File: config.mk
export PLATFORM = ihp-sg13g2
export DESIGN_NAME = bcd_updown_counter
export DESIGN_NICKNAME = d
export VERILOG_FILES = /design/src/rtl/bcd_pkg.sv /design/src/rtl/bcd_digit.sv /design/src/rtl/bcd_updown_counter.sv
export SDC_FILE = /design/constraint.sdc
export NUM_CORES = 1
export LEC_CHECK = 0
export BUFFER_PORTS_ARGS = -buffer_cell sg13g2_buf_2
export CORE_ASPECT_RATIO = 0.7
export CORE_MARGIN = 20
export CORE_UTILIZATION = 45
export CTS_CLUSTER_SIZE = 8
export DETAILED_ROUTE_END_ITERATION = 8
export PLACE_DENSITY_LB_ADDON = 0.12
export SLEW_MARGIN = 20
export SYNTH_ARGS = -nofsm -noshare
export SYNTH_HDL_FRONTEND = slang
export SYNTH_SLANG_ARGS = --single-unit
File: constraint.sdc
create_clock -name CLK -period 3.8 [get_ports CLK]
set_input_delay 0.19 -clock CLK [delete_from_list [all_inputs] [get_ports CLK]]
set_output_delay 0.19 -clock CLK [all_outputs]
set_load 0.005 [all_outputs]
File: src/rtl/bcd_pkg.sv
// Shared BCD digit type, limits and clamp helper for the up/down counter.
package bcd_pkg;

    localparam logic [3:0] BCD_MAX = 4'd9;
    localparam logic [3:0] BCD_MIN = 4'd0;

    typedef logic [3:0] bcd_digit_t;

    function automatic bcd_digit_t bcd_clamp(input bcd_digit_t d);
        return (d > BCD_MAX) ? BCD_MAX : d;
    endfunction

endpackage

File: src/rtl/bcd_digit.sv
// One BCD digit register: clear > load > enabled up/down step, with 9/0 detect.
module bcd_digit
    import bcd_pkg::*;
(
    input  logic       clk,
    input  logic       rst_n,
    input  logic       clr,
    input  logic       load,
    input  bcd_digit_t d,
    input  logic       up,
    input  logic       dn,
    input  logic       en,
    output bcd_digit_t q,
    output logic       is_nine,
    output logic       is_zero
);

    assign is_nine = (q == BCD_MAX);
    assign is_zero = (q == BCD_MIN);

    // Up and dn are never both high; the top resolves INC/DEC before this point.
    always_ff @(posedge clk or negedge rst_n) begin
        if (!rst_n)
            q <= BCD_MIN;
        else if (clr)
            q <= BCD_MIN;
        else if (load)
            q <= bcd_clamp(d);
        else if (en && up)
            q <= is_nine ? BCD_MIN : q + 4'd1;
        else if (en && dn)
            q <= is_zero ? BCD_MAX : q - 4'd1;
    end

endmodule

File: src/rtl/bcd_updown_counter.sv
// Multi-digit BCD up/down counter with load, wrap/saturate mode and carry/borrow pulses.
module bcd_updown_counter
    import bcd_pkg::*;
#(
    parameter int DIGITS       = 4,
    parameter int WRAP_DEFAULT = 1
) (
    input  logic                  CLK,
    input  logic                  RST_N,
    input  logic                  CLR,
    input  logic                  LOAD,
    input  logic [4*DIGITS-1:0]   D,
    input  logic                  INC,
    input  logic                  DEC,
    input  logic                  WRAP,
    output logic [4*DIGITS-1:0]   Q,
    output logic                  CARRY,
    output logic                  BORROW,
    output logic                  ZERO,
    output logic                  FULL
);

    // WRAP_DEFAULT is consumed by integrating logic; only its legality is checked here.
    if (DIGITS < 1 || DIGITS > 8) begin : g_bad_digits
        $error("bcd_updown_counter: DIGITS must be 1..8");
    end
    if (WRAP_DEFAULT != 0 && WRAP_DEFAULT != 1) begin : g_bad_wrap
        $error("bcd_updown_counter: WRAP_DEFAULT must be 0 or 1");
    end

    logic [DIGITS-1:0][3:0] dig_q;
    logic [DIGITS-1:0]      nine;
    logic [DIGITS-1:0]      zero;
    logic [DIGITS-1:0]      en;
    logic                   all_nine;
    logic                   all_zero;
    logic                   cnt_up;
    logic                   cnt_dn;
    logic                   carry_q;
    logic                   borrow_q;

    assign all_nine = &nine;
    assign all_zero = &zero;

    // Saturate mode simply suppresses the step that would wrap.
    assign cnt_up = INC & ~DEC & ~(all_nine & ~WRAP);
    assign cnt_dn = DEC & ~INC & ~(all_zero & ~WRAP);

    for (genvar k = 0; k < DIGITS; k++) begin : g_digit
        if (k == 0) begin : g_en0
            assign en[k] = 1'b1;
        end else begin : g_enk
            assign en[k] = en[k-1] & (cnt_up ? nine[k-1] : zero[k-1]);
        end

        bcd_digit u_digit (
            .clk     (CLK),
            .rst_n   (RST_N),
            .clr     (CLR),
            .load    (LOAD),
            .d       (D[4*k +: 4]),
            .up      (cnt_up),
            .dn      (cnt_dn),
            .en      (en[k]),
            .q       (dig_q[k]),
            .is_nine (nine[k]),
            .is_zero (zero[k])
        );
    end

    always_ff @(posedge CLK or negedge RST_N) begin
        if (!RST_N) begin
            carry_q  <= 1'b0;
            borrow_q <= 1'b0;
        end else begin
            carry_q  <= ~CLR & ~LOAD & cnt_up & all_nine;
            borrow_q <= ~CLR & ~LOAD & cnt_dn & all_zero;
        end
    end

    assign Q      = dig_q;
    assign CARRY  = carry_q;
    assign BORROW = borrow_q;
    assign ZERO   = all_zero;
    assign FULL   = all_nine;

endmodule

Yosys cells after proc, flatten, opt, wreduce, memory -nomap -nowiden. Cells that the tools add are included.

Flip-flop bits (word level): 18. Input port bits: 23. Output and inout bits: 20.

$add $sub $neg: 8. Magnitude comparators: 4. Equality and inequality tests: 4. Mux-type cells: 31. Bitwise gates (word level): 20. Reductions and logical operators: 16.

Operators by type and width (count): $mux W4 (28); $add A4 B1 Y4 const B (4); $eq A4 B4 Y1 const B (4); $gt A4 B4 Y1 const B (4); $logic_not A4 Y1 (4); $reduce_bool A4 Y1 (4); $sub A4 B1 Y4 const B (4); $and A1 B1 Y1 (13); $reduce_and A4 Y1 (2); $not A1 Y1 (7); $logic_and A1 B1 Y1 (6); $mux W1 (3).

Logic depth before layout (Yosys ltp). Gate-level depths: netlist of run 1.

Word-level depth: 13. Depth in mapped cells: 9.

Hierarchy. Synthesis of run 1 repeated with hierarchy kept, for this count alone.

Cells, all modules: 255. Area, all modules: 3207.8 um^2.

By module, submodules not included: bcd_digit (instances 4, cells each 57, area an instance 720.3 um^2, seq. area each 196.0 um^2); bcd_updown_counter (instances 1, cells each 27, area an instance 326.5 um^2, seq. area each 98.0 um^2).

Worst setup path before layout of run 1. OpenSTA, ideal clock, no wires.

Kind: flip-flop to flip-flop. Start: register g_digit[3].u_digit.q[0]. End: register g_digit[3].u_digit.q[0]. Setup time: 0.138 ns. Arrival: 1.378 ns. Required time: 3.662 ns. Slack: 2.285 ns. Stages on the path, launching flop included: 9. Path buffers: 1. Path through: dfrbpq_1 nand3b_1 nor4_2 or3_1 buf_4 a221oi_1 o21ai_1 xnor2_1 a221oi_1.

Word-level cells in the longest chain between the ends: 12.

RTL lines: start, declared (RTL line bcd_digit.sv:13) `output bcd_digit_t q,`; start signal, assigned (RTL line bcd_digit.sv:28) `q <= bcd_clamp(d);`; start signal, assigned (RTL line bcd_digit.sv:30) `q <= is_nine ? BCD_MIN : q + 4'd1;`; start signal, assigned (RTL line bcd_digit.sv:32) `q <= is_zero ? BCD_MAX : q - 4'd1;`; $eq A4 B4 Y1 (RTL line bcd_digit.sv:18) `assign is_nine = (q == BCD_MAX);`; $reduce_and A4 Y1 (RTL line bcd_updown_counter.sv:42) `assign all_nine = &nine;`; $and A1 B1 Y1 (RTL line bcd_updown_counter.sv:46) `assign cnt_up = INC & ~DEC & ~(all_nine & ~WRAP);`; $not A1 Y1 (RTL line bcd_updown_counter.sv:46); $and A1 B1 Y1 (RTL line bcd_updown_counter.sv:46); $mux W1 (RTL line bcd_updown_counter.sv:53) `assign en[k] = en[k-1] & (cnt_up ? nine[k-1] : zero[k-1]);`; $and A1 B1 Y1 (2 in a row) (RTL line bcd_updown_counter.sv:53); $logic_and A1 B1 Y1 (RTL line bcd_digit.sv:29) `else if (en && up)`; $mux W4 (RTL line bcd_digit.sv:29); $mux W4 (RTL line bcd_digit.sv:27) `else if (load)`; $mux W4 (RTL line bcd_digit.sv:25) `else if (clr)`.

Several ways; a longest one is shown, not always the timed one. The select of a mux whose other input is x is not followed. A chain may end at the register's enable or synchronous reset.

Worst setup path in the final report of run 1.
Start: register g_digit[2].u_digit.q[0]. End: register g_digit[3].u_digit.q[0].

Word-level cells in the longest chain between the ends: 12.

RTL lines (RTL line): start, declared (bcd_digit.sv:13); start signal, assigned (bcd_digit.sv:28); start signal, assigned (bcd_digit.sv:30); start signal, assigned (bcd_digit.sv:32); $eq A4 B4 Y1 (bcd_digit.sv:18); $reduce_and A4 Y1 (bcd_updown_counter.sv:42); $and A1 B1 Y1 (bcd_updown_counter.sv:46); $not A1 Y1 (bcd_updown_counter.sv:46); $and A1 B1 Y1 (bcd_updown_counter.sv:46); $mux W1 (bcd_updown_counter.sv:53); $and A1 B1 Y1 (2 in a row) (bcd_updown_counter.sv:53); $logic_and A1 B1 Y1 (bcd_digit.sv:29); $mux W4 (bcd_digit.sv:29); $mux W4 (bcd_digit.sv:27); $mux W4 (bcd_digit.sv:25).

Several ways; a longest one is shown, not always the timed one.

==> results.sh, run 1 <==
export IMPL_coreArea_mm2=0.00626
export IMPL_cts_buffers=5
export IMPL_crit_path_end_kind="flip-flop"
export IMPL_power_density_mw_per_mm2=155
export IMPL_crit_end="g_digit[3].u_digit.q[0]"
export IMPL_rsz0062_at_grt="false"
export IMPL_grt_pass1_vias=1894
export IMPL_wl_metal2_um=3370
export IMPL_relSlewSlack_pct=86.5
export IMPL_fin_util_pct=55.5
export IMPL_vias=1844
export IMPL_dp_hpwl_um=5850
export IMPL_num_antenna_cells=0
export IMPL_cts_sinks=18
export IMPL_crit_type="flip-flop to flip-flop"
export IMPL_seq_area_frac_synth_pct=29.3
export IMPL_gp_congestion=0.524
export IMPL_final_nets=309
export IMPL_fp_row_count=17
export IMPL_crit_start="g_digit[2].u_digit.q[0]"
export IMPL_num_io_pins=43
export IMPL_dr_pass1_iters=4
export IMPL_layout_drive_gt1_share_pct=20.3
export IMPL_cts_hold_buf=0
export IMPL_dieWidth_um=138
export IMPL_worstReg2RegEnd="g_digit[3].u_digit.q[0]"
export IMPL_syn_nets=255
export IMPL_grt_ovfl_total=0
export IMPL_cts_max_path_buffers=2
export IMPL_cts_root_buf="buf_4"
export IMPL_setup_viol=0
export IMPL_synth_seq_cells=18
export IMPL_wl_per_cell_um=25.2
export IMPL_timing_fmax_mhz=541
export IMPL_wl_metal4_um=106
export IMPL_worstPathRequired_ns=3.86
export IMPL_port_buffers=42
export IMPL_period_share_pct=48.6
export IMPL_drv_fanout=0
export IMPL_routed_wl_um=7210
export IMPL_drc=0
export IMPL_r2r_slack_ns=1.95
export IMPL_area_growth_pct=15.5
export IMPL_cts_tree="done"
export IMPL_nWellTaps=0
export IMPL_postCtsSetupBuffers=0
export IMPL_num_fill_cells=395
export IMPL_p_leak_uw=0.184
export IMPL_syn_avg_cell_area_um2=13.0
export IMPL_synth_cell_type_count=36
export IMPL_dr_wl_metal3_um=3740
export IMPL_maxSlewViolCount=0
export IMPL_dieHeight_um=108
export IMPL_grt_pass1_wl_um=11600
export IMPL_cap_violations=0
export IMPL_cts_reportedPaths_clkPinSlew_ns=0.04
export IMPL_grt_start_max_net_pins=9
export IMPL_synth_cells=232
export IMPL_yosys_warnings=1
export IMPL_worstRegToRegCells=8
export IMPL_min_path_type="input port to flip-flop"
export IMPL_grt_antenna_before_repair=0
export IMPL_htreeDepth=2
export IMPL_synth_area_mm2=0.00301
export IMPL_r2r_start="g_digit[2].u_digit.q[0]"
export IMPL_period_needed_ns=1.85
export IMPL_track_usage_pct=6.68
export IMPL_cp_arrival_ns=1.90
export IMPL_status="complete, no violations"
export IMPL_finClkSkew_ns=0.00465
export IMPL_via_per_inst=6.45
export IMPL_worst_path_max_fanout=8
export IMPL_ant_nets=0
export IMPL_start_kind="flip-flop"
export IMPL_tns_ns=0
export IMPL_start_util_pct=48.1
export IMPL_worst_slew_pin_slew_ns=0.339
export IMPL_dieArea_mm2=0.0149
export IMPL_hold_viol=0
export IMPL_cts_resized=0
export IMPL_clk_latency_ns=0.19
export IMPL_drt_iter0_drc=106
export IMPL_ir_worst_vdd_mv=1.36
-- cell usage in the layout (no fill, tap or decap), types with 12 or more instances in the layout --
cell type and count:
nand2_1 18, inv_1 12, a21oi_1 16, buf_2 42, o21ai_1 23, buf_1 15, nor2_1 27, dfrbpq_1 18
a22oi_1 12
-- critical path: stages (launching register included) --
cell	delay (ns)
dfrbpq_1	0.23
buf_1	0.16
nand2_1	0.15
nor4_2	0.23
or3_1	0.24
a221oi_1	0.11
o21ai_1	0.31
xnor2_1	0.13
a221oi_1	0.15
-- layout make-up --
class	instances	area (µm²)	area share, %
clock buffer	5	72.6	2.09
sequential	18	882	25.4
timing repair buffer	57	490	14.1
multi-input combinational	193	1960	56.4
inverter	11	61.7	1.77
clock inverter	2	10.9	0.313
-- kinds of logic after synthesis --
kind of cell	Yosys count	share of synthesized area, %
simple gates	116	35.9
compound gates	62	21.1
buf+inv	21	5.61
mux	7	4.28
flops	18	29.3
xor+xnor	8	3.86
-- flip-flops by register name (all words and copies together), names as in the netlist --
name               count
g_digit.u_digit.q     16
BORROW                 1
CARRY                  1
-- worst min path at each step --
| stage | endpoint | start | slack, ns | cells after the start |
|---|---|---|---|---|
| 2_1_floorplan | g_digit[3].u_digit.q[0] | CLR | 0.25 | 1 |
| 5_1_grt | g_digit[3].u_digit.q[0] | CLR | 0.16 | 2 |
| 4_1_cts | g_digit[3].u_digit.q[0] | CLR | 0.16 | 2 |
| 3_5_place_dp | g_digit[1].u_digit.q[1] | g_digit[1].u_digit.q[1] | 0.29 | 2 |
| 6_report | g_digit[3].u_digit.q[0] | CLR | 0.16 | 2 |
| 3_3_place_gp | g_digit[1].u_digit.q[1] | g_digit[1].u_digit.q[1] | 0.28 | 2 |
-- synthesized netlist by cell type --
cell | n | area share [%]
a21o_1 | 5 | 2.1
a21oi_1 | 16 | 4.8
a21oi_2 | 1 | 0.48
a221oi_1 | 5 | 2.4
a22oi_1 | 12 | 4.3
and2_1 | 5 | 1.5
and3_1 | 2 | 0.84
and4_1 | 1 | 0.48
buf_1 | 3 | 0.72
buf_2 | 3 | 0.90
buf_4 | 4 | 1.9
dfrbpq_1 | 18 | 29
inv_1 | 10 | 1.8
inv_2 | 1 | 0.24
mux2_1 | 6 | 3.6
mux2_2 | 1 | 0.66
nand2_1 | 18 | 4.3
nand2_2 | 1 | 0.36
nand2b_1 | 10 | 3.0
nand3_1 | 9 | 2.7
nand3b_1 | 1 | 0.42
nand4_1 | 3 | 1.1
nor2_1 | 27 | 6.5
nor2b_1 | 4 | 1.2
nor2b_2 | 1 | 0.42
nor3_1 | 10 | 3.0
nor3_2 | 1 | 0.54
nor4_1 | 9 | 3.3
nor4_2 | 3 | 2.2
o21ai_1 | 23 | 6.9
or2_1 | 5 | 1.5
or2_2 | 2 | 0.72
or3_1 | 3 | 1.3
or4_1 | 1 | 0.48
xnor2_1 | 4 | 1.9
xor2_1 | 4 | 1.9
-- per-stage QoR --
stage                     power, µW  cell area (µm²)  std cells  setup WS (ns)  hold WS (ns)
after CTS                       539             3480        286           1.99         0.157
after global placement          442             3390        279           2.02         0.284
final                           539             3480        286           1.95         0.158
after detailed placement        441             3390        279           1.98         0.294
after global routing            566             3480        286           1.80         0.162
after floorplan                 392             3010        232           2.28         0.246
-- per-layer routing --
metal | up-vias | track usage, % | part of all wire (%)
Metal3 | 25 | 12.1 | 52
Metal1 | 956 | - | -
Metal5 | - | 0 | 0
Metal2 | 863 | 14.9 | 47
Metal4 | 0 | 0 | 1.5
-- where the power goes --
part | total (µW) | switching [µW] | internal, µW
Combinational | 144 | 79.9 | 64.1
Sequential | 296 | 17.2 | 279
Clock | 98.5 | 48.4 | 50.0
Total | 539 | 146 | 393
No activity file was read; power rests on OpenSTA's default activity.
==> run 2: changes to the inputs <==
==> constraint.sdc (replaced) <==
create_clock -name CLK -period 1.55 [get_ports CLK]
set_input_delay 0.0775 -clock CLK [delete_from_list [all_inputs] [get_ports CLK]]
set_output_delay 0.0775 -clock CLK [all_outputs]
set_load 0.005 [all_outputs]
==> run 2 against run 1 <==
  * The run now ends with setup timing unresolved
  * Register-to-register slack got worse by 2.0 ns
  * Critical endpoint is now g_digit[3].u_digit.q[3]
  * Critical path type unchanged
  * Critical path depth stayed put
  * Worst hold slack lost 0.079 ns
  * Count of clock-buffer cells in the layout unchanged
  * Die area unchanged
  * Non-clock buffer count is 38 higher
  * Utilization is 6.4 points higher
  * Sequential cell count stayed put
  * Setup slack got worse by 2.0 ns
  * Sequential share of layout area is 2.3 points lower
  * Maximum frequency grew 16%
==> results.sh, run 2 (same netlist as run 1, synthesis figures left out) <==
export IMPL_period_needed_ns=1.60
export IMPL_cts_root_buf="buf_4"
export IMPL_vias=2040
export IMPL_layout_drive_gt1_share_pct=25.0
export IMPL_drc=0
export IMPL_regMostFlops="g_digit.u_digit.q"
export IMPL_cts_sinks=18
export IMPL_path_cells="nand3b_1, nor4_2, or3_1, a221oi_1, o21ai_1, buf_2, nand2b_1, nand3_1"
export IMPL_worstPathRequired_ns=1.62
export IMPL_track_usage_pct=7.47
export IMPL_cts_reportedPaths_clkPinSlew_ns=0.04
export IMPL_num_io_pins=43
export IMPL_wl_metal4_um=171
export IMPL_hold_viol=0
export IMPL_start_util_pct=48.1
export IMPL_rsz0062_at_grt="true"
export IMPL_setup_viol=3
export IMPL_dieHeight_um=108
export IMPL_dp_slack_ns=-0.0193
export IMPL_tns_ns=-0.114
export IMPL_fin_util_pct=61.9
export IMPL_num_antenna_cells=0
export IMPL_power_density_mw_per_mm2=361
export IMPL_nWellTaps=0
export IMPL_routed_wl_um=8220
export IMPL_dpl_cell_area_mm2=0.00361
export IMPL_grt_start_max_net_pins=9
export IMPL_cts_hold_buf=0
export IMPL_fp_row_count=17
export IMPL_grt_ovfl_total=0
export IMPL_area_growth_pct=28.8
export IMPL_crit_path_end_kind="flip-flop"
export IMPL_wl_per_cell_um=25.4
export IMPL_cts_tree="done"
export IMPL_final_common_cell="buf_1"
export IMPL_htreeDepth=2
export IMPL_p_leak_uw=0.165
export IMPL_grt_pass1_vias=2109
export IMPL_finClkSkew_ns=0.00774
export IMPL_cts_buffers=5
export IMPL_dieWidth_um=138
export IMPL_grt_antenna_before_repair=0
export IMPL_start_kind="flip-flop"
export IMPL_cts_max_path_buffers=2
export IMPL_maxSlewViolCount=0
export IMPL_worst_slew_pin_slew_ns=0.429
export IMPL_via_per_inst=6.30
export IMPL_port_buffers=42
export IMPL_critPathMaxStageDelay_ns=0.31
export IMPL_coreArea_mm2=0.00626
export IMPL_relSlewSlack_pct=82.9
export IMPL_clk_latency_ns=0.19
export IMPL_dp_hpwl_um=6510
export IMPL_crit_slowest_cell="o21ai_1"
export IMPL_gp_congestion=0.524
export IMPL_crit_type="flip-flop to flip-flop"
export IMPL_cp_arrival_ns=1.66
export IMPL_ant_nets=0
export IMPL_grt_pass1_wl_um=13000
export IMPL_dieArea_mm2=0.0149
export IMPL_status="finished, violations left"
export IMPL_ir_worst_vdd_mv=2.50
export IMPL_drv_fanout=0
export IMPL_mostFrequentLayoutCells="buf_1, buf_2, nor2_1"
export IMPL_timing_fmax_mhz=626
export IMPL_wl_metal2_um=3940
export IMPL_cap_violations=0
export IMPL_final_nets=347
export IMPL_period_share_pct=103
export IMPL_min_path_type="input port to asynchronous set/reset pin"
export IMPL_layout_setup_ws_ns=-0.0478
export IMPL_postLayoutCellArea_mm2=0.00388
export IMPL_num_fill_cells=364
export IMPL_largest_reg_flops=16
export IMPL_worst_path_max_fanout=5
export IMPL_drt_iter0_drc=156
export IMPL_dr_pass1_iters=4
export IMPL_violations="setup timing"
export IMPL_dr_wl_metal3_um=4110
[run 2: cell count changes in the layout (fill, tap and decap cells not counted), moves of 2 or more]
cell,delta
nand2_1,-2
buf_1,+33
nor4_1,-4
buf_2,+3
nor2_2,+2
nor4_2,+4
buf_8,+2
dfrbpq_1,-7
dfrbpq_2,+7
nand2_2,+2
nor2_1,-2
[run 2: area by class of cell]
type | count | area (µm²) | area share (%)
clock buffers | 5 | 72.6 | 1.87
multi-input cells | 193 | 2030 | 52.4
clock inverters | 2 | 10.9 | 0.281
flip-flops and latches | 18 | 894 | 23.1
repair buffers | 95 | 804 | 20.7
inverters | 11 | 61.7 | 1.59
[run 2: through the flow]
stage	hold WS [ns]	instances	power, µW
floorplan	0.133	232	961
global placement	0.274	308	1110
detailed placement	0.276	308	1120
CTS	0.0751	315	1360
global route	0.0711	324	1470
finish	0.0790	324	1400
[run 2: metal layers]
layer   vias to the layer above  part of all wire, %  global-route usage [%]
Metal1                     1032                    -                       -
Metal2                      971                   48                    16.2
Metal3                       37                   50                    13.9
Metal4                        0                  2.1                       0
Metal5                        -                    0                       0
[run 2: worst paths after layout]
path / slack (ns) / end / start / cells past startpoint
worst max-delay path: -0.05 / g_digit[3].u_digit.q[3] / g_digit[3].u_digit.q[2] / 8
worst min-delay path: 0.08 / g_digit[3].u_digit.q[2] / RST_N / 1
worst max register to register: -0.05 / g_digit[3].u_digit.q[3] / g_digit[3].u_digit.q[2] / 8
worst min register to register: 0.34 / CARRY / g_digit[3].u_digit.q[1] / 1
max in group asynchronous: 1.16 / BORROW / RST_N / 2
min in group CLK: 0.10 / g_digit[3].u_digit.q[0] / D[15] / 3
[run 2: power breakdown]
part           internal (µW)  switching [µW]
combinational            195             238
sequential               689            32.1
clock                    123             123
[run 2: worst max-delay path: cells and delay by family, from the launching register on]
| kind | cells | cell delay [ns] |
|---|---|---|
| and+or+nand+nor | 5 | 0.69 |
| AOI/OAI and AO/OA | 2 | 0.42 |
| DFF | 1 | 0.19 |
| buffers and inverters | 1 | 0.18 |
[run 2: what timing repair did]
item / 4_1_cts / 5_1_grt
gates resized for setup: 2 / 20
setup buffers: 0 / 9
pin swaps: 0 / 18
setup endpoints to repair: 7 / 16
==> run 3: changes to the inputs <==
--- a/config.mk
+++ b/config.mk
@@ -12,6 +12,8 @@
 export CTS_CLUSTER_SIZE = 8
 export DETAILED_ROUTE_END_ITERATION = 8
 export PLACE_DENSITY_LB_ADDON = 0.12
+export RECOVER_POWER = 100
+export SETUP_SLACK_MARGIN = 0.1
 export SLEW_MARGIN = 20
 export SYNTH_ARGS = -nofsm -noshare
 export SYNTH_HDL_FRONTEND = slang
==> run 3 against run 2 <==
  * The flow now finishes without violations
  * Final area is 8.2% higher
  * Setup slack gained 0.067 ns
  * Sequential share of layout area shrank 1.7 points
  * Clock power is 5% lower
  * Register-to-register slack gained 0.07 ns
  * Largest cell class unchanged
  * Largest power group unchanged
==> results.sh, run 3 (same netlist as run 1, synthesis figures left out) <==
export IMPL_nWellTaps=0
export IMPL_dieHeight_um=108
export IMPL_worstPathRequired_ns=1.62
export IMPL_start_kind="flip-flop"
export IMPL_cts_root_buf="buf_4"
export IMPL_power_switching_share_pct=27.8
export IMPL_period_needed_ns=1.53
export IMPL_gp_congestion=0.521
export IMPL_power_uw=1430
export IMPL_clock_power_share_pct=16.4
export IMPL_cts_reportedPaths_clkPinSlew_ns=0.04
export IMPL_layout_drive_gt1_share_pct=28.8
export IMPL_num_io_pins=43
export IMPL_start_util_pct=48.1
export IMPL_p_leak_uw=0.152
export IMPL_highest_signal_layer="Metal5"
export IMPL_p_int_uw=1030
export IMPL_grt_antenna_before_repair=0
export IMPL_worst_slew_pin_slew_ns=0.330
export IMPL_relSlewSlack_pct=86.8
export IMPL_regArea_um2=898
export IMPL_min_to="g_digit[3].u_digit.q[3]"
export IMPL_hold_viol=0
export IMPL_r2r_slack_ns=0.02
export IMPL_cts_tree="done"
export IMPL_clk_latency_ns=0.19
export IMPL_seqPwrFrac_pct=50.6
export IMPL_ant_nets=0
export IMPL_cp_arrival_ns=1.61
export IMPL_fin_util_pct=67.0
export IMPL_grt_start_max_net_pins=9
export IMPL_grt_pass1_vias=2037
export IMPL_cts_buffers=5
export IMPL_area_growth_pct=39.3
export IMPL_power_switching_uw=397
export IMPL_hold_start="D[15]"
export IMPL_worst_path_max_fanout=5
export IMPL_drv_fanout=0
export IMPL_final_nets=370
export IMPL_dieArea_mm2=0.0149
export IMPL_regMostFlops="g_digit.u_digit.q"
export IMPL_dr_wl_metal3_um=3970
export IMPL_wl_per_cell_um=24.1
export IMPL_drc=0
export IMPL_crit_type="flip-flop to flip-flop"
export IMPL_largest_reg_flops=16
export IMPL_cap_violations=0
export IMPL_mostFrequentLayoutCells="buf_1, buf_2, o21ai_1"
export IMPL_finClkSkew_ns=0.00457
export IMPL_worstReg2RegEnd="g_digit[3].u_digit.q[2]"
export IMPL_ir_worst_vdd_mv=3.35
export IMPL_dr_pass1_iters=4
export IMPL_grt_ovfl_total=0
export IMPL_wl_metal4_um=431
export IMPL_min_path_cells=3
export IMPL_postLayoutCellArea_mm2=0.00419
export IMPL_crit_path_end_kind="flip-flop"
export IMPL_coreArea_mm2=0.00626
export IMPL_fp_row_count=17
export IMPL_period_share_pct=98.8
export IMPL_via_per_inst=6.12
export IMPL_final_common_cell="buf_1"
export IMPL_setup_viol=0
export IMPL_worstRegToRegCells=10
export IMPL_status="complete, no violations"
export IMPL_r2r_start="g_digit[2].u_digit.q[1]"
export IMPL_min_path_type="input port to flip-flop"
export IMPL_maxSlewViolCount=0
export IMPL_htreeDepth=2
export IMPL_num_antenna_cells=0
export IMPL_combPwrFrac_pct=33.0
export IMPL_port_buffers=42
export IMPL_rsz0062_at_grt="true"
export IMPL_wl_metal2_um=3960
export IMPL_dieWidth_um=138
export IMPL_dpl_cell_area_mm2=0.00367
export IMPL_num_fill_cells=345
export IMPL_cts_sinks=18
export IMPL_timing_fmax_mhz=653
export IMPL_multiInputGateArea_mm2=0.00210
export IMPL_vias=2124
export IMPL_power_density_mw_per_mm2=340
export IMPL_routed_wl_um=8380
export IMPL_drt_iter0_drc=145
export IMPL_dp_hpwl_um=6410
export IMPL_track_usage_pct=7.24
export IMPL_grt_pass1_wl_um=12600
export IMPL_cts_max_path_buffers=2
==> run 3: changes by cell type in the layout (fill, tap and decap cells not counted), moves of 3 or more <==
cell	previous run	this run
buf_1	48	67
nand2_1	16	11
nand2_2	3	8
buf_8	2	6
nor2_1	25	22
nor2_2	2	5
==> run 3: through the flow <==
stage	instances	setup slack (ns)	TNS [ns]	hold slack (ns)
detailed placement	313	-0.00873	-0.0130	0.286
global placement	313	0.00414	0	0.282
CTS	325	0.101	0	0.0895
finish	347	0.0192	0	0.0912
global route	347	-0.0291	-0.0671	0.100
floorplan	232	0.0727	0	0.133
==> run 3: area by class of cell <==
type                            count  share of cell area [%]
Multi-Input combinational cell    193                    50.2
Clock inverter                      2                   0.260
Clock buffer                        5                    1.73
Inverter                           11                    1.47
Sequential cell                    18                    21.4
Timing Repair Buffer              118                    25.0
==> run 3: worst max path at each step <==
stage	start	endpoint
after floorplan	g_digit[2].u_digit.q[1]	g_digit[3].u_digit.q[0]
after global placement	g_digit[2].u_digit.q[1]	g_digit[3].u_digit.q[0]
after detailed placement	g_digit[2].u_digit.q[1]	g_digit[3].u_digit.q[1]
after CTS	g_digit[0].u_digit.q[3]	g_digit[3].u_digit.q[3]
after global routing	g_digit[0].u_digit.q[2]	g_digit[3].u_digit.q[0]
final	g_digit[2].u_digit.q[1]	g_digit[3].u_digit.q[2]
==> run 3: metal layers <==
metal	track usage (%)	up-vias
Metal5	0	-
Metal4	0	2
Metal3	12.6	79
Metal1	-	1079
Metal2	16.8	964
==> run 3: timing repair <==
action,4_1_cts,5_1_grt
resized for setup,10,39
hold buffers,0,0
pin swaps,6,20
setup endpoints to repair,10,16
setup buffers,5,22
==> run 3: worst max-delay path, stage by stage, from the launching register on <==
cell and delay (ns):
dfrbpq_2 0.21, or2_2 0.15, nor4_2 0.17, buf_2 0.12, nand2_2 0.04, a221oi_1 0.20, o21ai_1 0.12, buf_4 0.10
buf_2 0.08, a21o_1 0.10, a21o_1 0.11
==> run 3: power by group through the flow <==
stage / Sequential, µW / Clock (µW) / Combinational [µW]
2_1_floorplan: 728 / 0 / 248
3_3_place_gp: 720 / 0 / 402
3_5_place_dp: 721 / 0 / 406
4_1_cts: 718 / 241 / 415
5_1_grt: 726 / 264 / 513
6_report: 722 / 234 / 472
